===== src/rtl/acc_run_ctrl_if.sv =====
// Command channel for acc_run_ctrl: a run request (step, count, clear) offered
// over a valid/ready handshake.
interface acc_run_ctrl_if #(
  parameter int ADD_WIDTH = 8,
  parameter int CNT_WIDTH = 16
);
  logic                 cmd_valid;
  logic                 cmd_ready;
  logic [ADD_WIDTH-1:0] cmd_step;
  logic [CNT_WIDTH-1:0] cmd_count;
  logic                 cmd_clear;

  modport master (
    output cmd_valid, cmd_step, cmd_count, cmd_clear,
    input  cmd_ready
  );

  modport slave (
    input  cmd_valid, cmd_step, cmd_count, cmd_clear,
    output cmd_ready
  );
endinterface


===== src/rtl/acc_run_ctrl.sv =====
// Run sequencer for the accumulator datapath: takes one command at a time,
// drives clear/enable/add_value for the requested cycles, counts MSB wraps.
module acc_run_ctrl #(
  parameter int ADD_WIDTH = 8,
  parameter int CNT_WIDTH = 16
) (
  input  logic                 clk,
  input  logic                 rst,
  acc_run_ctrl_if.slave        cmd,
  input  logic                 abort,
  input  logic                 acc_msb,
  output logic                 acc_clr,
  output logic                 acc_en,
  output logic [ADD_WIDTH-1:0] add_value,
  output logic                 busy,
  output logic                 done,
  output logic                 aborted,
  output logic [CNT_WIDTH-1:0] remaining,
  output logic [CNT_WIDTH-1:0] wrap_count
);

  typedef enum logic [1:0] {S_IDLE, S_CLEAR, S_RUN, S_DONE} state_t;

  state_t               state, state_nxt;
  logic [ADD_WIDTH-1:0] step_q;
  logic                 msb_p1;
  logic                 en_p1;
  logic                 accept;
  logic                 wrap_hit;

  function automatic logic [CNT_WIDTH-1:0] sat_inc(input logic [CNT_WIDTH-1:0] v);
    if (&v) return v;
    return v + {{(CNT_WIDTH-1){1'b0}}, 1'b1};
  endfunction

  assign cmd.cmd_ready = (state == S_IDLE) && !abort;
  assign accept        = cmd.cmd_valid && cmd.cmd_ready;
  assign busy          = (state != S_IDLE);
  assign done          = (state == S_DONE);
  assign add_value     = acc_en ? step_q : '0;
  // en_p1/msb_p1 line up with the datapath's one-cycle latency, so the add
  // issued on the final enabled cycle is still observed here.
  assign wrap_hit      = en_p1 && msb_p1 && !acc_msb;

  always_comb begin
    state_nxt = state;
    acc_clr   = 1'b0;
    acc_en    = 1'b0;
    case (state)
      S_IDLE: begin
        if (accept) begin
          if (cmd.cmd_count == '0)  state_nxt = S_DONE;
          else if (cmd.cmd_clear)   state_nxt = S_CLEAR;
          else                      state_nxt = S_RUN;
        end
      end
      S_CLEAR: begin
        if (abort) begin
          state_nxt = S_DONE;
        end else begin
          acc_clr   = 1'b1;
          state_nxt = S_RUN;
        end
      end
      S_RUN: begin
        if (abort) begin
          state_nxt = S_DONE;
        end else begin
          acc_en = 1'b1;
          if (remaining == {{(CNT_WIDTH-1){1'b0}}, 1'b1}) state_nxt = S_DONE;
        end
      end
      S_DONE:  state_nxt = S_IDLE;
      default: state_nxt = S_IDLE;
    endcase
  end

  // Stage p0 -> p1: control state, run bookkeeping and wrap detection
  always_ff @(posedge clk or posedge rst) begin
    if (rst) begin
      state      <= S_IDLE;
      step_q     <= '0;
      remaining  <= '0;
      aborted    <= 1'b0;
      wrap_count <= '0;
      msb_p1     <= 1'b0;
      en_p1      <= 1'b0;
    end else begin
      state  <= state_nxt;
      msb_p1 <= acc_msb;
      en_p1  <= acc_en;
      if (accept) begin
        step_q     <= cmd.cmd_step;
        remaining  <= cmd.cmd_count;
        aborted    <= 1'b0;
        wrap_count <= '0;
      end else begin
        if (acc_en) remaining <= remaining - {{(CNT_WIDTH-1){1'b0}}, 1'b1};
        if (abort && (state == S_CLEAR || state == S_RUN)) aborted <= 1'b1;
        if (wrap_hit) wrap_count <= sat_inc(wrap_count);
      end
    end
  end

endmodule

===== src/flat_wrapper.sv =====
// flat-port wrapper written by rule: the top's interface ports become plain ports
module acc_run_ctrl_flat 
#(
  parameter int ADD_WIDTH = 8,
  parameter int CNT_WIDTH = 16
)
  (clk, rst, abort, acc_msb, acc_clr, acc_en, add_value, busy, done, aborted, remaining, wrap_count, cmd_cmd_valid, cmd_cmd_step, cmd_cmd_count, cmd_cmd_clear, cmd_cmd_ready);
  acc_run_ctrl_if #(.ADD_WIDTH(ADD_WIDTH), .CNT_WIDTH(CNT_WIDTH)) cmd_i ();
  input  logic clk;
  input  logic rst;
  input  logic abort;
  input  logic acc_msb;
  output logic acc_clr;
  output logic acc_en;
  output logic [ADD_WIDTH-1:0] add_value;
  output logic busy;
  output logic done;
  output logic aborted;
  output logic [CNT_WIDTH-1:0] remaining;
  output logic [CNT_WIDTH-1:0] wrap_count;
  input wire logic [$bits(cmd_i.cmd_valid)-1:0] cmd_cmd_valid;
  input wire logic [$bits(cmd_i.cmd_step)-1:0] cmd_cmd_step;
  input wire logic [$bits(cmd_i.cmd_count)-1:0] cmd_cmd_count;
  input wire logic [$bits(cmd_i.cmd_clear)-1:0] cmd_cmd_clear;
  output wire logic [$bits(cmd_i.cmd_ready)-1:0] cmd_cmd_ready;
  assign cmd_i.cmd_valid = cmd_cmd_valid;
  assign cmd_i.cmd_step = cmd_cmd_step;
  assign cmd_i.cmd_count = cmd_cmd_count;
  assign cmd_i.cmd_clear = cmd_cmd_clear;
  assign cmd_cmd_ready = cmd_i.cmd_ready;
  acc_run_ctrl #(.ADD_WIDTH(ADD_WIDTH), .CNT_WIDTH(CNT_WIDTH)) u_core (.clk(clk), .rst(rst), .cmd(cmd_i), .abort(abort), .acc_msb(acc_msb), .acc_clr(acc_clr), .acc_en(acc_en), .add_value(add_value), .busy(busy), .done(done), .aborted(aborted), .remaining(remaining), .wrap_count(wrap_count));
endmodule

===== config.mk =====
export PLATFORM = ihp-sg13g2
export DESIGN_NAME = acc_run_ctrl_flat
export DESIGN_NICKNAME = d
export VERILOG_FILES = /design/src/rtl/acc_run_ctrl_if.sv /design/src/rtl/acc_run_ctrl.sv /design/src/flat_wrapper.sv
export SDC_FILE = /design/constraint.sdc
export NUM_CORES = 1
export LEC_CHECK = 0
export ABC_CLOCK_PERIOD_IN_PS = 1500
export BUFFER_PORTS_ARGS = -buffer_cell sg13g2_buf_2
export CORE_MARGIN = 22
export CORE_UTILIZATION = 35
export DETAILED_ROUTE_END_ITERATION = 10
export SLEW_MARGIN = 30
export SYNTH_ARGS = -nofsm -noshare
export SYNTH_HDL_FRONTEND = slang
export SYNTH_SLANG_ARGS = --single-unit

===== constraint.sdc =====
create_clock -name clk -period 1.5 [get_ports clk]
set_clock_uncertainty 0.2 [all_clocks]
set_input_delay 0.225 -clock clk [delete_from_list [all_inputs] [get_ports clk]]
set_output_delay 0.225 -clock clk [all_outputs]
set_load 0.005 [all_outputs]

# Yosys cells after proc, flatten, opt, wreduce, memory -nomap -nowiden
# Index checks and enable logic that the tools add are counted.
# op_classes
n_addsub	2
multipliers	0
n_div	0
magnitude_cmp	0
eq_ne	7
shifts	0
n_mux	21
n_bitwise	0
reduce_logical	17
# op_table
operator	n
$mux W16	5
$add A16 B1 Y16 const B	1
$eq A16 B1 Y1 const B	1
$logic_not A16 Y1	1
$reduce_and A16 Y1	1
$sub A16 B1 Y16 const B	1
$mux W2	5
$mux W1	9
$mux W8	1
$pmux W2 S4	1
$reduce_bool A2 Y1	4
$ne A3 B2 Y1 const B	2
$logic_and A1 B1 Y1	5
$eq A2 B2 Y1 const B	2
$reduce_and A2 Y1	2
$eq A2 B1 Y1 const B	1
$logic_not A1 Y1	2
$logic_not A2 Y1	1
$ne A2 B1 Y1 const B	1
$logic_or A1 B1 Y1	1
# totals
regBits	45
latch_bits	0
mem_bits_rw	0
romBits	0
input_bits	30
out_inout_bits	46
mem_count	0

# Depth between registers and ports, before layout
# Gate-level depths: netlist of the first run.
# depth
ltp_word	7
mapped_depth	7

# Worst setup path before layout of the first run
# No wires, ideal clock.
# synth_timing
kind	register -> register
from	register u_core.remaining[2]
to	register u_core.remaining[11]
t_arrival_ns	1.053
required_time_ns	1.178
slack_ns	0.126
path_stages_with_launch	5
n_path_buf	0
synth_period_minus_slack_ns	1.374
path_cell_list	dfrbpq_1 nor4_2 nand4_1 nor3_2 mux2_1
# synth_between
elab_chain_len	3
# synth_rtl
element	line	rtl
start: declaration	acc_run_ctrl.sv:18	output logic [CNT_WIDTH-1:0] remaining,
start signal: assignment	acc_run_ctrl.sv:94	remaining <= cmd.cmd_count;
start signal: assignment	acc_run_ctrl.sv:98	if (acc_en) remaining <= remaining - {{(CNT_WIDTH-1){1'b0}}, 1'b1};
$sub A16 B1 Y16	acc_run_ctrl.sv:98	
$mux W16	acc_run_ctrl.sv:98	
$mux W16	acc_run_ctrl.sv:92	if (accept) begin
# No other way between the ends. The select of a mux whose other input is x is not followed.
# A chain may end at the register's enable or synchronous reset.

# Worst setup path after layout of the first run
# layout_timing
from	input port cmd_cmd_count[10]
to	register u_core.state[0]
# layout_between
elab_chain_len	4
# layout_rtl
element	line	rtl
start: declaration	flat_wrapper.sv:23	input wire logic [$bits(cmd_i.cmd_count)-1:0] cmd_cmd_count;
$logic_not A16 Y1	acc_run_ctrl.sv:52	if (cmd.cmd_count == '0) state_nxt = S_DONE;
$mux W2	acc_run_ctrl.sv:52	
$mux W2	acc_run_ctrl.sv:51	if (accept) begin
$pmux W2 S4	acc_run_ctrl.sv:49	case (state)
end signal: assignment	acc_run_ctrl.sv:89	state <= state_nxt;
end: declaration	acc_run_ctrl.sv:24	state_t state, state_nxt;
# No other way between the ends. The select of a mux whose other input is x is not followed.

==> out/qor.csv, run 1 <==
stage;metric;value;unit
setup_path;endpoint_kind;flop;
cells_and_area;final-instance-count-excl-fill;408;
setup_path;r2r_setup_slack;0.12;ns
detailed_routing;vias;2528;
floorplanning;boundaryPins;76;
sta;setup_slack;0.0894;ns
hold_path;hold_path.class;in -> reg;
sta;hold_violations;0;
sta;hold_slack;0.0157;ns
placement;place_congestion;0.545;
hold_path;worst_hold_startpoint;cmd_cmd_count[14];
logic_synthesis;yosys.area_share.simple;29.1;%
power;leakagePower;429;nW
logic_synthesis;synth_cell_types;30;
logic_synthesis;synth-xor-area-share;0.323;%
sta;grt_setup_unrepaired;false;
detailed_routing;drtAntennaViolNets;0;
cells_and_area;fillCellCount;771;
logic_synthesis;synthCells;274;
logic_synthesis;ys_seq_elements;45;
logic_synthesis;synth_flop_cell;dfrbpq_1;
global_routing;grt_max_degree;9;
detailed_routing;vias_per_cell;6.20;
hold_path;hold_path_depth;3;
global_routing;track_usage;6.11;%
floorplanning;die_area;24800;sq um
detailed_routing;drtPass1Iterations;4;
sta;final.period_utilization;94.0;%
floorplanning;die_w;157;um
clocking;clock_sinks;45;
logic_synthesis;netlist.area_leader.share;49.0;%
placement;dp.cells;380;
floorplanning;fp-row-count;29;
global_routing;antenna_found_initial;0;
logic_synthesis;yosysSeqAreaShare;49.0;%
sta;fin_crit;1.41;ns
sta;drv_fanout;0;
sta;drv_slew;0;
global_routing;grt_pass1_vias;2599;
setup_path;cp_data_arrival_time;1.30;ns
clocking;h-tree-depth;3;
logic_synthesis;yosys-mux-area-fraction;5.25;%
cells_and_area;syn_to_final_growth;31.1;%
global_routing;grt-ovfl-total;0;
sta;setup_viol;0;
sta;fmax;709;MHz
clocking;path_clk_slew;0.05;ns
setup_path;critical_path_peak_fanout;2;
power;power;4.07;mW
setup_path;r2r_end;u_core.wrap_count[6]$_DFFE_PP0P_;
setup_path;start_kind;input port;
logic_synthesis;synth_area_leader_cell;dfrbpq_1;
floorplanning;die_y;157;um
placement;portBuffers;75;
placement;preCtsSetupSlack;0.0887;ns
detailed_routing;drt_iter0_drc;157;
floorplanning;start_util;36.4;%
floorplanning;tapCellCount;0;
power;cellPowerDensity;691;nW/um^2
clocking;insertion_delay;0.23;ns
detailed_routing;wl;11000;um
global_routing;grt_pass1_wl;16900;um
setup_path;worst_r2r_path_depth;4;
sta;worst_slew_pin_slew;0.279;ns
clocking;cts_tree;built;
hold_path;min_to;u_core.remaining[14]$_DFFE_PP0P_;
flow_run;cap_violations;0;
logic_synthesis;ys_top_cells_by_count;dfrbpq_1 (45), o21ai_1 (22), inv_1 (20), and2_1 (18), nand3_1 (18);
cells_and_area;antenna_cells;0;
cells_and_area;layout.nets;437;
setup_path;critical_path_required;1.39;ns
clocking;numCtsBuffers;9;
logic_synthesis;synth_compound_gate_area_share;12.2;%
clocking;clk_path_buf_depth;2;
logic_synthesis;yosys_warnings;1;
floorplanning;core-area;12400;sq um
run_status;status;completed;
detailed_routing;drc;0;
logic_synthesis;synthTopCellsByArea;dfrbpq_1 (49%), mux2_1 (5.2%), o21ai_1 (4.4%);
logic_synthesis;synthMostInstantiatedCell;dfrbpq_1;
placement;hpwl;8780;um
detailed_routing;wl_per_cell;26.9;um
cells_and_area;drive_above_1_share;25.7;%
sta;tns;0;ns
logic_synthesis;synthesis.area;4500;sq um
logic_synthesis;syn_nets;304;
logic_synthesis;synth_comb_area_leader;simple AND/OR/NAND/NOR gates;
setup_path;r2r_start;u_core.wrap_count[7]$_DFFE_PP0P_;
clocking;cts_root_buffer;buf_4;
power;vdd.ir_drop.worst;0.0104;V
logic_synthesis;avgSynthCellArea;16.4;sq um
setup_path;critical_path_class;in -> reg;
sta;relSlewSlack;88.9;%
layer usage:
metal   global-route usage [%]  vias to the layer above  wire length (um)
Metal2                    14.2                     1181              5270
Metal5                       0                        -                 0
Metal4                       0                        0               151
Metal3                    10.6                       31              5560
Metal1                       -                     1316                 -
per-stage QoR:
step,util [%],cell area (sq um)
6_report,47.7,5890
5_1_grt,47.7,5890
4_1_cts,47.3,5850
3_5_place_dp,44.0,5440
3_3_place_gp,44.0,5440
2_1_floorplan,-,4500
how the worst max path moves through the flow:
stage | to | slack (ns) | cells after the start | start
floorplan | u_core.aborted$_DFFE_PP0P_ | 0.08 | 1 | rst
global placement | u_core.wrap_count[11]$_DFFE_PP0P_ | 0.11 | 5 | acc_msb
detailed placement | u_core.wrap_count[3]$_DFFE_PP0P_ | 0.09 | 6 | acc_msb
CTS | add_value[7] | 0.02 | 6 | u_core.state[1]$_DFFE_PP0P_
global route | u_core.state[0]$_DFFE_PP0P_ | 0.003 | 6 | cmd_cmd_count[5]
finish | u_core.state[0]$_DFFE_PP0P_ | 0.09 | 6 | cmd_cmd_count[10]
cell families (layout without fill, tap and decap cells):
kind of cell / after synthesis / in the layout
DFF: 45 / 45
buffers and inverters: 30 / 164
and+or+nand+nor: 131 / 131
AOI/OAI and AO/OA: 54 / 54
xor gates and xnor gates: 1 / 1
muxes: 13 / 13
critical path, cell delays in order:
cell and delay, ns:
dlygate4sd3_1 0.36, buf_2 0.08, nor4_1 0.17, nand4_1 0.18, and2_1 0.13, a221oi_1 0.16
report_power, final:
part	switching, mW	internal (mW)	total [mW]
clock network	0.270	0.227	0.497
registers	0.236	2.13	2.37
logic	0.601	0.606	1.21
flip-flops by register name (all words and copies together), names as in the netlist:
| signal | cells |
|---|---|
| u_core.step_q | 8 |
| u_core.en_p1 | 1 |
| u_core.msb_p1 | 1 |
| u_core.aborted | 1 |
| u_core.remaining | 16 |
| u_core.wrap_count | 16 |
| u_core.state | 2 |
cells in the final DEF, fill, tap and decap left out, types with 2 or more instances in the layout:
cell,count
or2_1,2
buf_1,33
nand3b_1,4
dfrbpq_1,44
and2_1,18
nor4_1,9
buf_8,4
nor3_1,14
nand3_1,18
nor4_2,4
or4_1,3
nand4_1,12
a221oi_1,7
or3_1,5
a22oi_1,11
nor2b_2,2
o21ai_1,22
and3_1,3
nand2_1,15
mux2_1,13
a21oi_1,14
and4_1,3
buf_2,80
inv_1,22
nor2_1,11
nand2b_1,3
dlygate4sd3_1,15
buf_4,9
cell type report:
class	count	area (sq um)	share of cell area [%]
repair buffers	132	1300	22.1
multi-input cells	199	2120	36.1
clock inverters	3	16.3	0.277
clock buffers	9	131	2.22
inverters	20	111	1.88
flip-flops and latches	45	2210	37.4
repair_timing:
| item | CTS | global route |
|---|---|---|
| pin swaps | 0 | 3 |
| hold buffers | 15 | 0 |
| hold endpoints to repair | 16 | 0 |
| gates cloned | 0 | 0 |
| gates resized for setup | 3 | 6 |
| endpoints found under the setup margin | 9 | 13 |
| setup buffers | 1 | 0 |
Note: power is estimated with default switching activity, not from simulation.
==> run 2, diff against run 1 <==
ABC_CLOCK_PERIOD_IN_PS = 1200   (was 1500)
clock period = 1.2 ns   (was 1.5 ns; I/O delays follow)
==> run 2 against run 1 <==
  * First-iteration DRC count down 4.5%
  * Final area up 19%
  * Via count up 15%
  * Critical path type is now reg -> reg
  * The flow now finishes with violations (setup timing)
  * Critical endpoint is now u_core.remaining[3]$_DFFE_PP0P_
  * Utilization up 9.0 points
  * Non-clock buffer count up 95
  * Worst hold slack about the same
==> out/qor.csv, run 2 (synthesis gave the netlist of run 1 again) <==
stage;metric;value;unit;change
power;leakagePower;381;nW;was 429 nW
sta;final.period_utilization;109;%;
setup_path;crit_path_frequent_cell;buf_1;;
global_routing;grt_pass1_vias;2989;;was 2599
floorplanning;die_w;157;um;unchanged
cells_and_area;final_cell_mix;buf_2 (104), buf_1 (92), dfrbpq_1 (35), o21ai_1 (22), inv_1 (20);;was buf_2 (80), dfrbpq_1 (44), buf_1 (33), inv_1 (22), o21ai_1 (22)
detailed_routing;drt_iter0_drc;150;;was 157
sta;grt_setup_unrepaired;true;;was false
clocking;cts_root_buffer;buf_4;;unchanged
setup_path;cp_data_arrival_time;1.22;ns;was 1.30 ns
setup_path;worst_r2r_path_depth;9;;was 4
setup_path;critical_path_peak_fanout;5;;was 2
detailed_routing;wl_metal3;5400;um;was 5560 um
detailed_routing;drtAntennaViolNets;0;;unchanged
sta;drv_fanout;0;;unchanged
hold_path;hold_path_depth;4;;was 3
clocking;cts_tree;built;;unchanged
sta;relSlewSlack;90.3;%;was 88.9%
detailed_routing;vias;2908;;was 2528
clocking;path_clk_slew;0.05;ns;about the same
floorplanning;fp-row-count;29;;unchanged
clocking;clock_sinks;45;;unchanged
power;power;5.60;mW;was 4.07 mW
detailed_routing;wl;12400;um;was 11000 um
setup_path;critical_path_class;reg -> reg;;was in -> reg
setup_path;critical_path_required;1.11;ns;was 1.39 ns
sta;fin_crit;1.31;ns;
detailed_routing;wl_per_cell;24.4;um;was 26.9 um
flow_run;cap_violations;0;;unchanged
detailed_routing;metal4_length;336;um;was 151 um
sta;hold_violations;0;;unchanged
cells_and_area;layout.nets;532;;was 437
setup_path;critical-path-max-stage-delay;0.19;ns;was 0.36 ns
setup_path;endpoint_kind;flop;;unchanged
placement;place_congestion;0.529;;was 0.545
run_status;violations;setup timing;;
global_routing;grt-ovfl-total;0;;unchanged
power;vdd.ir_drop.worst;0.00990;V;was 0.0104 V
floorplanning;start_util;36.4;%;unchanged
clocking;clk_path_buf_depth;2;;unchanged
clocking;insertion_delay;0.23;ns;about the same
global_routing;track_usage;6.67;%;was 6.11%
cells_and_area;multiInputGateArea;2260;sq um;was 2120 sq um
detailed_routing;drtPass1Iterations;4;;unchanged
detailed_routing;wl_metal2;6590;um;was 5270 um
global_routing;grt_pass1_wl;18600;um;was 16900 um
cells_and_area;final_common_cell;buf_2;;unchanged
cells_and_area;reg_top3;u_core.remaining (16), u_core.wrap_count (16), u_core.step_q (8);;unchanged
placement;hpwl;9320;um;was 8780 um
floorplanning;boundaryPins;76;;unchanged
floorplanning;tapCellCount;0;;unchanged
sta;worst_slew_pin_slew;0.244;ns;was 0.279 ns
cells_and_area;fillCellCount;696;;was 771
sta;setup_viol;41;;was 0
setup_path;path_cells;buf_1 > nor2_2 > buf_2 > buf_1 > a22oi_1 > buf_2 > buf_1 > o21ai_1 > nand2_1;;was dlygate4sd3_1 > buf_2 > nor4_1 > nand4_1 > and2_1 > a221oi_1
floorplanning;die_y;157;um;unchanged
run_status;status;complete, but fails checks;;was completed
cells_and_area;antenna_cells;0;;unchanged
sta;drv_slew;0;;unchanged
sta;hold_slack;0.0160;ns;was 0.0157 ns
sta;setup_slack;-0.105;ns;was 0.0894 ns
clocking;numCtsBuffers;9;;unchanged
cells_and_area;syn_to_final_growth;55.9;%;was 31.1%
power;cellPowerDensity;799;nW/um^2;was 691 nW/um^2
global_routing;grt_max_degree;9;;unchanged
sta;fmax;766;MHz;
setup_path;start_kind;flop;;was input port
floorplanning;die_area;24800;sq um;unchanged
placement;portBuffers;75;;unchanged
cells_and_area;drive_above_1_share;34.1;%;was 25.7%
detailed_routing;vias_per_cell;5.74;;was 6.20
cells_and_area;seqCellArea;2220;sq um;was 2210 sq um
placement;preCtsSetupSlack;-0.111;ns;was 0.0887 ns
hold_path;hold_path.class;in -> reg;;unchanged
clocking;h-tree-depth;3;;unchanged
floorplanning;core-area;12400;sq um;unchanged
detailed_routing;drc;0;;unchanged
global_routing;antenna_found_initial;0;;unchanged
setup_path;cpMaxStageDelayCell;dfrbpq_2;;was dlygate4sd3_1
==> run 2: path summary, 6_finish.rpt <==
check / startpoint / endpoint / slack, ns
setup / recovery: u_core.state[1]$_DFFE_PP0P_ / u_core.remaining[3]$_DFFE_PP0P_ / -0.11
hold / removal: cmd_cmd_count[2] / u_core.remaining[2]$_DFFE_PP0P_ / 0.02
setup reg to reg: u_core.state[1]$_DFFE_PP0P_ / u_core.remaining[3]$_DFFE_PP0P_ / -0.11
hold reg to reg: u_core.step_q[0]$_DFFE_PP0P_ / u_core.step_q[0]$_DFFE_PP0P_ / 0.12
max in group asynchronous: rst / u_core.remaining[7]$_DFFE_PP0P_ / 0.10
min in group asynchronous: rst / u_core.wrap_count[0]$_DFFE_PP0P_ / 0.38
==> run 2: critical path, delay by kind of cell (launching register included) <==
kind	cells	cell delay, ns
flip-flops	1	0.19
buffers and inverters	5	0.46
AO/OA/AOI/OAI	2	0.19
AND/OR/NAND/NOR	2	0.14
==> run 2: layer usage <==
metal	global-route usage [%]	share of wire [%]	vias to the layer above
Metal5	0	0.31	-
Metal2	16.4	53	1340
Metal3	10.9	44	61
Metal1	-	-	1503
Metal4	0.0758	2.7	4
==> run 2: power breakdown <==
group	switching, mW	internal, mW
clock network	0.352	0.321
logic	0.987	1.05
registers	0.218	2.67
total	1.56	4.04
==> run 2: cell type report <==
| cell class | count | area share, % |
|---|---|---|
| multi-input cells | 199 | 32.2 |
| clock inverters | 3 | 0.233 |
| inverters | 20 | 1.68 |
| repair buffers | 227 | 31.9 |
| flip-flops and latches | 45 | 31.7 |
| clock buffers | 13 | 2.28 |
==> run 2: per-stage QoR <==
step / util (%) / setup TNS (ns) / cells / instance area (sq um)
floorplan: - / -0.620 / 274 / 4550
finish: 56.7 / -2.02 / 507 / 7010
global route: 56.7 / -5.08 / 507 / 7010
detailed placement: 49.1 / -1.57 / 446 / 6070
global placement: 49.1 / -1.03 / 446 / 6070
CTS: 54.6 / -1.45 / 499 / 6750
==> run 2: what timing repair did <==
item                                    4_1_cts  5_1_grt
cloned                                        0        0
pin swaps                                    22       30
hold buffers                                 19        0
resized for setup                            17       36
endpoints found under the hold margin        20        0
endpoints found under the setup margin       35       54
setup buffers                                18       10
==> run 3, diff against run 2 <==
--- a/config.mk
+++ b/config.mk
@@ -9,5 +9,5 @@
 export BUFFER_PORTS_ARGS = -buffer_cell sg13g2_buf_2
 export CORE_MARGIN = 22
-export CORE_UTILIZATION = 35
+export CORE_UTILIZATION = 24
 export DETAILED_ROUTE_END_ITERATION = 10
 export SLEW_MARGIN = 30
==> constraint.sdc (replaced) <==
create_clock -name clk -period 1.2 [get_ports clk]
set_clock_uncertainty 0.2 [all_clocks]
set_input_delay 0.3 -clock clk [delete_from_list [all_inputs] [get_ports clk]]
set_output_delay 0.3 -clock clk [all_outputs]
set_load 0.005 [all_outputs]
==> run 3 against run 2 <==
  * The flow still finishes with violations (setup timing)
  * Critical path type is now reg -> out
  * Highest routed layer is now Metal4
  * Largest cell class is now buffers
  * Utilization decreased by 18 points
  * Clock power about the same
  * Largest power group unchanged
  * Flip-flop and latch count unchanged
==> out/qor.csv, run 3 (synthesis gave the netlist of run 1 again) <==
stage;metric;value;unit;change
run_status;violations;setup timing;;unchanged
detailed_routing;drt_iter0_drc;137;;was 150
placement;dp.cells;451;;was 446
floorplanning;die_y;181;um;was 157 um
placement;portBuffers;75;;unchanged
placement;preCtsSetupSlack;-0.246;ns;was -0.111 ns
clocking;h-tree-depth;3;;unchanged
detailed_routing;vias_per_cell;5.75;;was 5.74
floorplanning;die_area;32700;sq um;was 24800 sq um
clocking;insertion_delay;0.23;ns;about the same
setup_path;crit_path_frequent_cell;buf_8;;was buf_1
detailed_routing;drtPass1Iterations;4;;unchanged
global_routing;antenna_found_initial;0;;unchanged
run_status;status;complete, but fails checks;;unchanged
placement;place_congestion;0.549;;was 0.529
detailed_routing;drc;0;;unchanged
placement;hpwl;9870;um;was 9320 um
power;vdd.ir_drop.worst;0.0125;V;was 0.00990 V
setup_path;crit_buf_inv;4;;was 5
floorplanning;start_util;24.2;%;was 36.4%
setup_path;critical_path_peak_fanout;8;;was 5
sta;worst_slew_pin_slew;0.221;ns;was 0.244 ns
setup_path;endpoint_kind;output port;;was flop
setup_path;critical-path-max-stage-delay;0.20;ns;was 0.19 ns
cells_and_area;final-instance-count-excl-fill;494;;was 507
setup_path;start_kind;flop;;unchanged
cells_and_area;final_common_cell;buf_2;;unchanged
floorplanning;tapCellCount;0;;unchanged
clocking;clk_path_buf_depth;2;;unchanged
sta;setup_viol;54;;was 41
global_routing;grt_pass1_wl;19200;um;was 18600 um
sta;grt_setup_unrepaired;true;;unchanged
hold_path;hold_path.class;in -> reg;;unchanged
cells_and_area;layout.nets;519;;was 532
setup_path;r2r_start;u_core.state[1]$_DFFE_PP0P_;;unchanged
detailed_routing;wl_metal2;6790;um;was 6590 um
power;cellPowerDensity;839;nW/um^2;was 799 nW/um^2
setup_path;worst_r2r_path_depth;9;;unchanged
flow_run;cap_violations;0;;unchanged
floorplanning;die_w;181;um;was 157 um
cells_and_area;antenna_cells;0;;unchanged
clocking;path_clk_slew;0.05;ns;about the same
global_routing;grt_max_degree;9;;unchanged
global_routing;grt_pass1_vias;2912;;was 2989
cells_and_area;drive_above_1_share;39.3;%;was 34.1%
detailed_routing;vias;2842;;was 2908
sta;fin_crit;1.43;ns;was 1.31 ns
setup_path;cpMaxStageDelayCell;dfrbpq_2;;unchanged
detailed_routing;wl_metal3;5630;um;was 5400 um
clocking;cts_tree;built;;unchanged
cells_and_area;final_cell_mix;buf_2 (99), buf_1 (85), dfrbpq_1 (35), o21ai_1 (22), buf_8 (21);;was buf_2 (104), buf_1 (92), dfrbpq_1 (35), o21ai_1 (22), inv_1 (20)
clocking;clock_sinks;45;;unchanged
setup_path;r2r_setup_slack;-0.18;ns;was -0.11 ns
setup_path;cp_data_arrival_time;0.93;ns;was 1.22 ns
cells_and_area;multiInputGateArea;2270;sq um;was 2260 sq um
setup_path;path_cells;nor2b_2 > nand2_2 > inv_4 > buf_8 > buf_1 > buf_8;;was buf_1 > nor2_2 > buf_2 > buf_1 > a22oi_1 > buf_2 > buf_1 > o21ai_1 > nand2_1
floorplanning;core-area;18600;sq um;was 12400 sq um
setup_path;critical_path_required;0.70;ns;was 1.11 ns
sta;relSlewSlack;91.2;%;was 90.3%
hold_path;hold_path_depth;2;;was 4
power;power;5.99;mW;was 5.60 mW
cells_and_area;syn_to_final_growth;58.8;%;was 55.9%
clocking;numCtsBuffers;9;;unchanged
detailed_routing;wl_per_cell;25.6;um;was 24.4 um
cells_and_area;reg_top3;u_core.remaining (16), u_core.wrap_count (16), u_core.step_q (8);;unchanged
sta;fmax;702;MHz;was 766 MHz
setup_path;r2r_end;u_core.step_q[7]$_DFFE_PP0P_;;was u_core.remaining[3]$_DFFE_PP0P_
sta;hold_violations;0;;unchanged
sta;setup_slack;-0.225;ns;was -0.105 ns
sta;drv_slew;0;;unchanged
detailed_routing;drtAntennaViolNets;0;;unchanged
hold_path;min_to;u_core.state[1]$_DFFE_PP0P_;;was u_core.remaining[2]$_DFFE_PP0P_
setup_path;critical-path-top-delay-family;buffers and inverters;;unchanged
sta;final.period_utilization;119;%;was 109%
detailed_routing;wl;12600;um;was 12400 um
clocking;cts_root_buffer;buf_4;;unchanged
cells_and_area;seqCellArea;2220;sq um;unchanged
detailed_routing;metal4_length;224;um;was 336 um
global_routing;track_usage;5.07;%;was 6.67%
sta;drv_fanout;0;;unchanged
power;leakagePower;762;nW;was 381 nW
cells_and_area;fillCellCount;1192;;was 696
global_routing;grt-ovfl-total;0;;unchanged
hold_path;worst_hold_startpoint;cmd_cmd_clear;;was cmd_cmd_count[2]
setup_path;critical_path_class;reg -> out;;was reg -> reg
floorplanning;fp-row-count;36;;was 29
floorplanning;boundaryPins;76;;unchanged
## run 3: final cells by class
cell class	instances	share of cell area, %
repair buffers	214	32.6
multi-input cells	199	31.8
flip-flops and latches	45	31.1
clock buffers	13	2.24
inverters	20	2.01
clock inverters	3	0.229
## run 3: how the worst max path moves through the flow
stage	start	end	slack, ns	depth (start not counted)
final	u_core.state[1]$_DFFE_PP0P_	acc_en	-0.23	6
after global routing	u_core.state[1]$_DFFE_PP0P_	add_value[3]	-0.30	6
after global placement	cmd_cmd_count[11]	u_core.state[0]$_DFFE_PP0P_	-0.19	5
after floorplan	u_core.remaining[5]$_DFFE_PP0P_	u_core.remaining[11]$_DFFE_PP0P_	-0.12	4
after detailed placement	cmd_cmd_count[3]	u_core.state[0]$_DFFE_PP0P_	-0.25	6
after CTS	u_core.state[1]$_DFFE_PP0P_	add_value[4]	-0.24	6
## run 3: per-layer routing
layer   global-route usage (%)  part of all wire (%)  up-vias
Metal3                    8.13                    44       44
Metal4                       0                   1.8        0
Metal5                       0                     0        -
Metal2                    12.7                    54     1315
Metal1                       -                     -     1483
## run 3: through the flow
step                utilization (%)  cell area (sq um)  TNS [ns]  hold slack [ns]
finish                         38.5               7140     -6.85           0.0345
floorplan                         -               4680    -0.770           0.0860
global route                   38.5               7140    -10.47           0.0169
global placement               33.4               6200     -5.03            0.109
detailed placement             33.4               6200     -6.13            0.112
CTS                            36.2               6720     -4.08           0.0295
## run 3: power by group
group | internal, mW | switching [mW] | total (mW)
logic | 1.37 | 1.06 | 2.44
clock network | 0.321 | 0.351 | 0.672
registers | 2.67 | 0.204 | 2.88
total | 4.37 | 1.62 | 5.99
## run 3: what timing repair did
| action | CTS | global route |
|---|---|---|
| setup buffers | 23 | 13 |
| gates resized for setup | 35 | 54 |
| setup endpoints to repair | 38 | 68 |
| pin swaps | 17 | 37 |
| hold buffers | 1 | 0 |
| endpoints found under the hold margin | 1 | 0 |
